$ cat config.mk
export PLATFORM = ihp-sg13g2
export DESIGN_NAME = alu_mul_sequencer
export DESIGN_NICKNAME = d
export VERILOG_FILES = /design/src/rtl/alu_mul_sequencer.sv
export SDC_FILE = /design/constraint.sdc
export NUM_CORES = 1
export LEC_CHECK = 0
export CORE_MARGIN = 18
export CORE_UTILIZATION = 55
export CTS_CLUSTER_DIAMETER = 50
export DETAILED_ROUTE_END_ITERATION = 16
export DONT_BUFFER_PORTS = 1
export PLACE_DENSITY = 0.73
export SKIP_CTS_REPAIR_TIMING = 1
export SYNTH_ARGS = -nofsm -noshare
export SYNTH_HDL_FRONTEND = slang
export SYNTH_SLANG_ARGS = --single-unit
export TNS_END_PERCENT = 100
$ cat constraint.sdc
create_clock -name clk_in -period 2.14 [get_ports clk_in]
set_clock_uncertainty 0.15 [all_clocks]
set_input_delay 0.214 -clock clk_in [delete_from_list [all_inputs] [get_ports clk_in]]
set_output_delay 0.214 -clock clk_in [all_outputs]
set_load 0.03 [all_outputs]
$ cat src/rtl/alu_mul_sequencer.sv
// Shift-and-add multiply sequencer that borrows the shared ALU adder; yields low DATA_WIDTH bits of op1*op2.
// Optional MUL_EARLY_EXIT_EN: finish as soon as the remaining multiplier bits are all zero.
//
// state   | meaning
// --------+--------------------------------------------------------------
// IDLE    | cmdReady_out high, waiting for a command
// BUSY    | one multiplier bit per cycle, ALU claimed via aluBusy_out
// DONE    | product on result_out, resultValid_out held until accepted

module alu_mul_sequencer #(
  parameter int DATA_WIDTH_POW = 6,
  parameter int DATA_WIDTH     = 1 << DATA_WIDTH_POW,
  parameter int CNT_WIDTH      = DATA_WIDTH_POW + 1
) (
  input  logic                  clk_in,
  input  logic                  rstN_in,
  input  logic                  cmdValid_in,
  output logic                  cmdReady_out,
  input  logic [DATA_WIDTH-1:0] multiplicand_in,
  input  logic [DATA_WIDTH-1:0] multiplier_in,
  output logic [DATA_WIDTH-1:0] aluOperand1_out,
  output logic [DATA_WIDTH-1:0] aluOperand2_out,
  output logic [2:0]            aluOp_out,
  input  logic [DATA_WIDTH-1:0] aluResult_in,
  output logic                  aluBusy_out,
  output logic                  resultValid_out,
  input  logic                  resultReady_in,
  output logic [DATA_WIDTH-1:0] result_out
);

  localparam logic [1:0] ST_IDLE = 2'd0;
  localparam logic [1:0] ST_BUSY = 2'd1;
  localparam logic [1:0] ST_DONE = 2'd2;

  localparam logic [2:0]           OP_ADD   = 3'b111;
  localparam logic [CNT_WIDTH-1:0] CNT_LAST = CNT_WIDTH'(DATA_WIDTH - 1);

  logic [1:0]            state;
  logic [DATA_WIDTH-1:0] acc;
  logic [DATA_WIDTH-1:0] mcand;
  logic [DATA_WIDTH-1:0] mplier;
  logic [CNT_WIDTH-1:0]  cnt;
  logic                  earlyExit;

`ifdef MUL_EARLY_EXIT_EN
  // Once the multiplier is exhausted every remaining partial product is zero.
  assign earlyExit = (mplier == '0);
`else
  assign earlyExit = 1'b0;
`endif

  always_ff @(posedge clk_in) begin
    if (!rstN_in) begin
      state  <= ST_IDLE;
      acc    <= '0;
      mcand  <= '0;
      mplier <= '0;
      cnt    <= '0;
    end else begin
      case (state)
        ST_IDLE: begin
          if (cmdValid_in) begin
            acc    <= '0;
            mcand  <= multiplicand_in;
            mplier <= multiplier_in;
            cnt    <= '0;
            state  <= ST_BUSY;
          end
        end
        ST_BUSY: begin
          if (earlyExit) begin
            state <= ST_DONE;
          end else begin
            if (mplier[0]) acc <= aluResult_in;
            mcand  <= mcand << 1;
            mplier <= mplier >> 1;
            cnt    <= cnt + 1'b1;
            if (cnt == CNT_LAST) state <= ST_DONE;
          end
        end
        ST_DONE: begin
          if (resultReady_in) state <= ST_IDLE;
        end
        default: state <= ST_IDLE;
      endcase
    end
  end

  assign cmdReady_out    = (state == ST_IDLE);
  assign aluBusy_out     = (state == ST_BUSY);
  assign resultValid_out = (state == ST_DONE);
  assign aluOperand1_out = acc;
  assign aluOperand2_out = mcand;
  assign aluOp_out       = OP_ADD;
  assign result_out      = acc;

endmodule

==> impl_metrics.ini, run 1 <==
[run_status]
status = complete, but fails checks
failed_checks = max-fanout violations

[timing]
fmax_mhz = 527
final_period_minus_worst_setup_slack_ns = 1.90
relSlewSlack_pct = 83.8
grt_setup_unrepaired = no
drv_slew = 0
drv_fanout = 1
measured_slew_at_the_worst_slew_check_pin_ns = 0.405
setup_viol = 0
hold_viol_final = 0
final_layout_setup_total_negative_slack_ns = 0
layout_worst_path_cycle_share_pct = 88.7

[power_and_ir_drop]
power_leakage_nw = 962
max-vdd-ir-drop_mv = 8.41
power_density_nw_per_um2 = 441

[worst_setup_path]
slowest_delay_ns = 0.41
worstPathBufferInverterCount = 4
crit_path_top_delay_cell = sg13g2_dlygate4sd3_1
cp-end-kind = flop
crit_family = buffers and inverters
crit_path_cell_trace = buf_1, or2_1, buf_1, buf_1, a22oi_1, dlygate4sd3_1, nor2_1
r2r-start = state[1]
critical_path_class = flop to flop
count_of_cells_along_the_worst_register_to_register_path = 7
critical_path.max_fanout = 8
worstSetupStartpointType = flop
crit_path_frequent_cell = sg13g2_buf_1
path_depth = 7
worst-endpoint-arrival_ns = 1.92
critPathRequiredTime_ns = 2.16
crit_start = state[1]

[synth]
synth.yosys.seq_area_share_pct = 46.2
yosys_most_used_dff = sg13g2_dfrbpq_1
synth_warnings = 1
synth_area_um2 = 21300
ys_ff_latch = 201
yosys.cell_count.top_type = sg13g2_dfrbpq_1
post_synth_cell_types = 30
synth_largest_type_area_fraction_pct = 46.2
avgSynthCellArea_um2 = 19.2
synthCells = 1109
synth_commonest_cells = sg13g2_dfrbpq_1, sg13g2_mux2_1, sg13g2_nor2_1
yosys.area.top_type = sg13g2_dfrbpq_1
synth_top_cells_by_area = sg13g2_dfrbpq_1, sg13g2_mux2_1, sg13g2_nor3_2

[grt]
grt_pass1_wl_mm = 60.3
vias_in_the_first_global_route = 8080
antenna_found_initial = 0
grt_use_total_pct = 9.63
global_route_congestion_overflow_total = 0
grt_max_degree = 67

[finish]
layout.core_utilization_pct = 68.9
final_nets = 1658
area_delta_synth_final_pct = 22.5
filler_cell_count = 1632
final_layout_size_suffix_gt1_share_pct = 18.8
antenna_cells = 0

[drt]
routed-wl-metal3_mm = 19.1
routed_wirelength_mm = 44.2
detailroute.via_count = 8237
wl_per_cell_um = 29.7
wl_metal4_um = 754
avgViaCountPerCell = 5.54
drc = 0
first_pass_iters = 4
wirelength_metal2_mm = 24.4
drt_iter0_drc = 399
antenna_violating_nets_post_route = 0

[clock_network]
cts.htree.levels = 3
cts_tree = built
cts.root.buffer_cell = sg13g2_buf_8
number_of_buffers_created_by_cts = 43
cts_buffer_depth = 3
clkSlewWorstSetupHoldPaths_ns = 0.03
insertion_delay_ns = 0.30
clock_tree_sinks = 201

[job]
drv_cap = 0

[floorplanning]
die_h_um = 233
tap-cell-count = 0
die-width_um = 233
start_util_pct = 56.3
top_ports = 394
row_count = 51
coreArea_um2 = 37800
floorplan.die_area_um2 = 54200

[placed_design]
routabilityCongestion = 0.552
place_hpwl_mm = 31.7
placement.io_buffers = 0

[worst_hold_path]
whs_path_depth = 3
hold_path.startpoint = multiplier_in[11]
hp-class = input port to flop
[registers in the layout, indices dropped and copies added (netlist names)]
| register | cells |
|---|---|
| mplier | 64 |
| cnt | 7 |
| aluOperand1_out | 64 |
| aluOperand2_out | 64 |
| state | 2 |
[metrics by stage]
step | instance area (µm²) | hold slack, ns | power, mW | cells | worst slack (ns)
2_1_floorplan | 22800 | 0.140 | 6.57 | 1312 | 1.01
3_3_place_gp | 21500 | 0.153 | 6.58 | 1279 | 0.470
3_5_place_dp | 21500 | 0.158 | 6.60 | 1279 | 0.439
4_1_cts | 23800 | -0.149 | 11.4 | 1350 | 0.435
5_1_grt | 26100 | 0.000191 | 11.8 | 1488 | 0.129
6_report | 26100 | 0.0127 | 11.5 | 1488 | 0.241
[where the power goes]
| part | total (mW) | internal (mW) | switching [mW] |
|---|---|---|---|
| Clock | 4.74 | 3.35 | 1.39 |
| Sequential | 5.69 | 5.39 | 0.305 |
| Combinational | 1.08 | 0.566 | 0.518 |
| Total | 11.5 | 9.30 | 2.21 |
[worst paths after layout]
| kind | end | slack, ns |
|---|---|---|
| setup / recovery | aluOperand2_out[0] | 0.24 |
| hold / removal | mplier[11] | 0.01 |
| setup reg to reg | aluOperand2_out[0] | 0.24 |
| hold reg to reg | mplier[7] | 0.16 |
[layout by cell type (no fill, tap or decap)]
cell	Yosys	final
sg13g2_inv_1	3	9
sg13g2_buf_8	24	14
sg13g2_o21ai_1	2	2
sg13g2_or2_1	2	2
sg13g2_a22oi_1	7	7
sg13g2_buf_4	8	1
sg13g2_inv_2	0	5
sg13g2_a21oi_2	1	1
sg13g2_and3_1	1	1
sg13g2_mux2_1	192	192
sg13g2_nand2_1	8	8
sg13g2_and4_1	1	1
sg13g2_inv_8	1	1
sg13g2_buf_2	16	7
sg13g2_a221oi_1	1	1
sg13g2_nor4_2	1	1
sg13g2_nand4_1	1	1
sg13g2_dlygate4sd3_1	0	137
sg13g2_buf_1	89	112
sg13g2_nand3b_1	1	1
sg13g2_nor2b_1	1	1
sg13g2_dfrbpq_1	201	201
sg13g2_nor2_1	164	164
sg13g2_nor2_2	101	101
sg13g2_nand2b_2	1	1
sg13g2_inv_4	0	4
sg13g2_tiehi	1	204
sg13g2_a21oi_1	5	5
sg13g2_buf_16	16	43
sg13g2_nand2b_1	3	3
sg13g2_and2_1	131	131
sg13g2_nor3_2	101	101
sg13g2_nor3_1	25	25
[metal layers]
metal   part of all wire, %  GRT usage [%]
Metal2                   55           23.7
Metal3                   43           15.6
Metal4                  1.7         0.0483
Metal5                    0              0
[final cells by class]
type                       instances  area (µm²)  area share, %
sequential                       201        9850           37.7
multi-input combinational        750        9210           35.3
timing repair buffer             258        3170           12.2
clock buffer                      56        2240           8.57
tie                              204        1480           5.67
clock inverter                    15         112          0.431
inverter                           4        34.5          0.132
[worst reg2reg max path, stage delays in order (launching register included)]
cell and delay (ns):
sg13g2_dfrbpq_1 0.18, sg13g2_buf_1 0.17, sg13g2_or2_1 0.24, sg13g2_buf_1 0.20
sg13g2_buf_1 0.26, sg13g2_a22oi_1 0.13, sg13g2_dlygate4sd3_1 0.41, sg13g2_nor2_1 0.06
[logic make-up (layout without fill, tap and decap cells)]
logic type	Yosys count	in the layout	synth area share, %
simple gates	542	542	26.1
flops	201	201	46.2
mux	192	192	16.4
buf+inv	157	333	10.5
compound gates	16	16	0.791
other cells	1	204	0.0341
(Power assumes the default switching activity.)
==> run 2, diff against run 1 <==
--- a/config.mk
+++ b/config.mk
@@ -5,12 +5,12 @@
 export SDC_FILE = /design/constraint.sdc
 export NUM_CORES = 1
 export LEC_CHECK = 0
+export ABC_AREA = 1
 export CORE_MARGIN = 18
-export CORE_UTILIZATION = 55
+export CORE_UTILIZATION = 30
 export CTS_CLUSTER_DIAMETER = 50
 export DETAILED_ROUTE_END_ITERATION = 16
 export DONT_BUFFER_PORTS = 1
-export PLACE_DENSITY = 0.73
 export SKIP_CTS_REPAIR_TIMING = 1
 export SYNTH_ARGS = -nofsm -noshare
 export SYNTH_HDL_FRONTEND = slang
==> run 2 against run 1 <==
Net effect:
- sequential share of layout area grew 1.4 points
- die area rose by 49%
- non-clock buffer count up 78
- critical path type unchanged
- area after synthesis is 14% lower
- core utilization is 28 points lower
- largest cell class unchanged
- the run ends with negative hold slack, max-fanout violations unresolved
- first-iteration DRC count increased by 36%
- critical endpoint is now aluOperand1_out[41]
- wire length grew 5.4%
- critical path depth increased by 3
- clock power up 8.0%
- cell count increased by 5.5%
==> impl_metrics.ini, run 2 <==
[run_status]
status = complete, but fails checks
failed_checks = negative hold slack, max-fanout violations

[synth]
yosys.cell_count.top_type = sg13g2_a21oi_1
synth.yosys.seq_area_share_pct = 53.5
yosys.area.top_type = sg13g2_dfrbpq_1
ys_ff_latch = 201
yosys_most_used_dff = sg13g2_dfrbpq_1
synth_commonest_cells = sg13g2_a21oi_1, sg13g2_dfrbpq_1, sg13g2_o21ai_1
synth_area_um2 = 18400
synth_warnings = 1
post_synth_cell_types = 25
synthCells = 1121
synth_top_cells_by_area = sg13g2_dfrbpq_1, sg13g2_a21oi_1, sg13g2_o21ai_1
synth_largest_type_area_fraction_pct = 53.5
avgSynthCellArea_um2 = 16.4

[drt]
wirelength_metal2_mm = 23.9
routed-wl-metal3_mm = 21.2
antenna_violating_nets_post_route = 0
detailroute.via_count = 9224
drt_iter0_drc = 541
wl_metal4_mm = 1.45
first_pass_iters = 5
drc = 0
routed_wirelength_mm = 46.6
avgViaCountPerCell = 5.88
wl_per_cell_um = 29.7

[finish]
area_delta_synth_final_pct = 36.7
final_nets = 1737
filler_cell_count = 3551
antenna_cells = 0
layout.cells.most_common = sg13g2_a21oi_1
register_area_um2 = 9850
layout.core_utilization_pct = 41.4
most_used_cells_in_the_layout_excluding_fill_and_tap_cells = sg13g2_a21oi_1, sg13g2_dlygate4sd3_1, sg13g2_tiehi
final_layout_size_suffix_gt1_share_pct = 9.24
area_of_the_multi_input_gates_um2 = 6880
area_of_all_placed_cells_without_fillers_um2 = 25200

[grt]
grt_use_total_pct = 6.54
vias_in_the_first_global_route = 8083
antenna_found_initial = 0
grt_max_degree = 195
grt_pass1_wl_mm = 60.6
global_route_congestion_overflow_total = 0

[power_and_ir_drop]
pwr-share-seq_pct = 49.6
p_clk_share_pct = 42.4
power_frac_comb_pct = 8.0
max-vdd-ir-drop_mv = 4.75
power.internal_mw = 9.55
power_leakage_nw = 2440
switching_fraction_pct = 20.9
power.switching_mw = 2.52
power_density_nw_per_um2 = 480

[placed_design]
post-place-ws_ns = 0.434
placed_area_um2 = 19200
placement.io_buffers = 0
place_hpwl_mm = 32.3
routabilityCongestion = 0.614

[clock_network]
cts_tree = built
number_of_buffers_created_by_cts = 48
clock_tree_sinks = 201
cts.htree.levels = 3
insertion_delay_ns = 0.31
clkSlewWorstSetupHoldPaths_ns = 0.03
cts_buffer_depth = 3
cts.root.buffer_cell = sg13g2_buf_8

[floorplanning]
row_count = 65
start_util_pct = 30.3
tap-cell-count = 0
top_ports = 394
floorplan.die_area_um2 = 80500
die_h_um = 284
die-width_um = 284
coreArea_um2 = 60700

[timing]
layout_worst_path_cycle_share_pct = 93.6
final_layout_setup_total_negative_slack_ns = 0
drv_slew = 0
relSlewSlack_pct = 79.1
fmax_mhz = 499
drv_fanout = 1
worst_slack_ns = 0.136
whs_ns = -0.107
hold_viol_final = 153
measured_slew_at_the_worst_slew_check_pin_ns = 0.525
setup_viol = 0
final_period_minus_worst_setup_slack_ns = 2.00

[job]
drv_cap = 0

[worst_setup_path]
cp-end-kind = flop
critical_path_class = flop to flop
critPathRequiredTime_ns = 2.18
worst-endpoint-arrival_ns = 2.04
critical_path.max_fanout = 8
worstSetupStartpointType = flop

[worst_hold_path]
hp-class = input port to flop
==> run 2: changes by cell type in the layout (fill, tap and decap cells not counted), sizes merged, moves of 3 or more <==
cell / change
and2: -131
dlygate4sd3: +69
buf: +14
nor2b: +125
nor3: -123
nand2: +62
o21ai: +194
inv: +11
a21oi: +317
nor2: -255
mux2: -192
a22oi: -5
nand3: +3
==> run 2: metal layers <==
layer	vias to the layer above	track usage (%)	share of wire (%)
Metal1	4630	-	-
Metal5	-	0	0.16
Metal2	4336	14.8	51
Metal4	9	0.166	3.1
Metal3	249	11.5	45
==> run 2: metrics by stage <==
step	hold slack (ns)	instances	total power [mW]
finish	-0.107	1570	12.1
global route	0.0177	1570	12.5
CTS	-0.160	1364	11.9
detailed placement	0.132	1285	6.71
global placement	0.130	1285	6.69
floorplan	0.115	1324	6.59
==> run 2: cell families after synthesis <==
family	Yosys count	synth area share, %
AO/OA/AOI/OAI	522	27.4
AND/OR/NAND/NOR	216	9.96
flip-flops	201	53.5
buffers and inverters	181	9.11
other	1	0.0394
==> run 2: critical path, cell delays in order (launching register included) <==
cell	delay, ns
sg13g2_dfrbpq_1	0.21
sg13g2_inv_2	0.04
sg13g2_nor2_2	0.15
sg13g2_inv_2	0.08
sg13g2_o21ai_1	0.09
sg13g2_buf_1	0.19
sg13g2_buf_1	0.20
sg13g2_buf_1	0.21
sg13g2_o21ai_1	0.09
sg13g2_a21oi_1	0.08
sg13g2_dlygate4sd3_1	0.38
==> run 2: final timing paths <==
kind / slack [ns] / end / startpoint / depth (start not counted)
worst max-delay path: 0.14 / aluOperand1_out[41] / state[0] / 10
worst min-delay path: -0.11 / cnt[0] / rstN_in / 2
worst max register to register: 0.14 / aluOperand1_out[41] / state[0] / 10
worst min register to register: 0.14 / cnt[2] / cnt[2] / 2
==> run 2: layout make-up <==
class / count / share of cell area, %
clock inverters: 18 / 0.634
repair buffers: 336 / 17.2
inverters: 12 / 0.281
tie cells: 204 / 5.88
multi-input cells: 738 / 27.4
clock buffers: 61 / 9.52
flip-flops and latches: 201 / 39.1
==> run 2: power by group through the flow <==
stage | logic [mW] | clock network [mW] | registers (mW)
global placement | 0.661 | 0 | 6.03
finish | 0.966 | 5.12 | 5.99
global route | 1.07 | 5.36 | 6.03
detailed placement | 0.682 | 0 | 6.03
floorplan | 0.768 | 0 | 5.82
CTS | 0.686 | 5.18 | 5.99
==> run 3, diff against run 2 <==
--- a/config.mk
+++ b/config.mk
@@ -7,10 +7,11 @@
 export LEC_CHECK = 0
 export ABC_AREA = 1
 export CORE_MARGIN = 18
-export CORE_UTILIZATION = 30
+export CORE_UTILIZATION = 50
 export CTS_CLUSTER_DIAMETER = 50
 export DETAILED_ROUTE_END_ITERATION = 16
 export DONT_BUFFER_PORTS = 1
+export PLACE_DENSITY = 0.68
 export SKIP_CTS_REPAIR_TIMING = 1
 export SYNTH_ARGS = -nofsm -noshare
 export SYNTH_HDL_FRONTEND = slang
==> run 3 against run 2 <==
Net effect:
- the flow still finishes with violations (negative hold slack, max-fanout violations)
- total power is 2.0% lower
- clock-buffer cell count fell by 3
- core utilization up 28 points
- clock power down 4.9%
- sequential share of layout area increased by 0.10 points
- sequential cell count unchanged
- via count rose by 0.37%
- first-iteration DRC count up 19%
- sequential power is essentially flat
- final area shrank 0.26%
- combinational power increased by 1%
==> impl_metrics.ini, run 3 (synthesized netlist as in run 2, its figures left out) <==
[timing]
hold_viol_final = 136
drv_fanout = 1
setup_viol = 0
final_period_minus_worst_setup_slack_ns = 2.06
fmax_mhz = 485
measured_slew_at_the_worst_slew_check_pin_ns = 0.404
relSlewSlack_pct = 83.9
layout_worst_path_cycle_share_pct = 96.4
drv_slew = 0
whs_ns = -0.0997

[finish]
layout.cells.most_common = sg13g2_a21oi_1
final_nets = 1736
final_layout_size_suffix_gt1_share_pct = 8.86
antenna_cells = 0
area_delta_synth_final_pct = 36.3
most_used_cells_in_the_layout_excluding_fill_and_tap_cells = sg13g2_a21oi_1, sg13g2_tiehi, sg13g2_dlygate4sd3_1
filler_cell_count = 1536
layout.core_utilization_pct = 69.3

[placed_design]
place_hpwl_mm = 28.6
placement.io_buffers = 0
routabilityCongestion = 0.589

[floorplanning]
die_h_um = 228
die-width_um = 228
row_count = 50
coreArea_um2 = 36200
top_ports = 394
tap-cell-count = 0
floorplan.die_area_um2 = 51900
start_util_pct = 50.9

[grt]
global_routing_usage_on_metal4_pct = 0.135
grt_use_total_pct = 9.11
vias_in_the_first_global_route = 7858
antenna_found_initial = 0
grt_pass1_wl_mm = 55.3
gr_peak_layer = Metal2
grt_max_degree = 195
grt_util_metal2_pct = 21.8
grt.metal3_usage_pct = 15.2
global_route_congestion_overflow_total = 0

[run_status]
status = complete, but fails checks
failed_checks = negative hold slack, max-fanout violations

[worst_setup_path]
critical_path.max_fanout = 8
worst-endpoint-arrival_ns = 2.09
slowest_delay_ns = 0.39
critPathRequiredTime_ns = 2.17
critical_path_class = flop to flop
worstSetupStartpointType = flop
crit_path_cell_trace = inv_2, nor2_2, inv_2, o21ai_1, buf_8, buf_1, buf_1, o21ai_1, a21oi_1, dlygate4sd3_1
crit_path_top_delay_cell = sg13g2_dlygate4sd3_1
cp-end-kind = flop

[clock_network]
number_of_buffers_created_by_cts = 44
cts.root.buffer_cell = sg13g2_buf_8
cts_tree = built
insertion_delay_ns = 0.30
clkSlewWorstSetupHoldPaths_ns = 0.02
cts.htree.levels = 3
cts_buffer_depth = 3
clock_tree_sinks = 201

[drt]
routed_wirelength_mm = 44.1
drt_iter0_drc = 643
antenna_violating_nets_post_route = 0
wl_per_cell_um = 28.1
drc = 0
avgViaCountPerCell = 5.90
first_pass_iters = 5
detailroute.via_count = 9258

[power_and_ir_drop]
power_density_nw_per_um2 = 471
fin_total_pwr_mw = 11.8
power_leakage_nw = 932
max-vdd-ir-drop_mv = 13.3

[job]
drv_cap = 0

[worst_hold_path]
hp-class = input port to flop
-- run 3: final timing paths --
check	start	endpoint	slack, ns	cells past startpoint
min	rstN_in	mplier[52]	-0.1	2
max reg2reg	state[0]	aluOperand1_out[36]	0.08	10
min reg2reg	cnt[2]	cnt[2]	0.14	2
max	state[0]	aluOperand1_out[36]	0.08	10
-- run 3: per-layer routing --
metal | vias up | routed length [µm]
Metal2 | 4283 | 23200
Metal1 | 4633 | -
Metal5 | - | 12
Metal3 | 336 | 19000
Metal4 | 6 | 1840
-- run 3: power breakdown --
part           internal, mW  switching (mW)
logic                 0.460           0.519
registers              5.49           0.487
clock network          3.46            1.42
total                  9.40            2.42
-- run 3: through the flow --
stage,cells,cell area (µm²),TNS [ns],worst slack (ns)
3_3_place_gp,1289,19300,0,0.465
4_1_cts,1364,21700,0,0.278
5_1_grt,1569,25100,-0.0675,-0.0530
3_5_place_dp,1289,19300,0,0.434
2_1_floorplan,1324,19900,0,0.837
6_report,1569,25100,0,0.0771
-- run 3: worst max-delay path, delay by kind of cell, from the launching register on --
family	cells	cell delay [ns]
AND/OR/NAND/NOR	1	0.21
AO/OA/AOI/OAI	3	0.37
flip-flops	1	0.21
buffers and inverters	6	1.03
-- run 3: layout make-up --
class,count,area [µm²],area share [%]
clock buffers,58,2300,9.18
repair buffers,339,4390,17.5
tie cells,204,1480,5.90
multi-input cells,738,6880,27.4
inverters,12,70.8,0.282
flip-flops and latches,201,9850,39.2
clock inverters,17,123,0.492
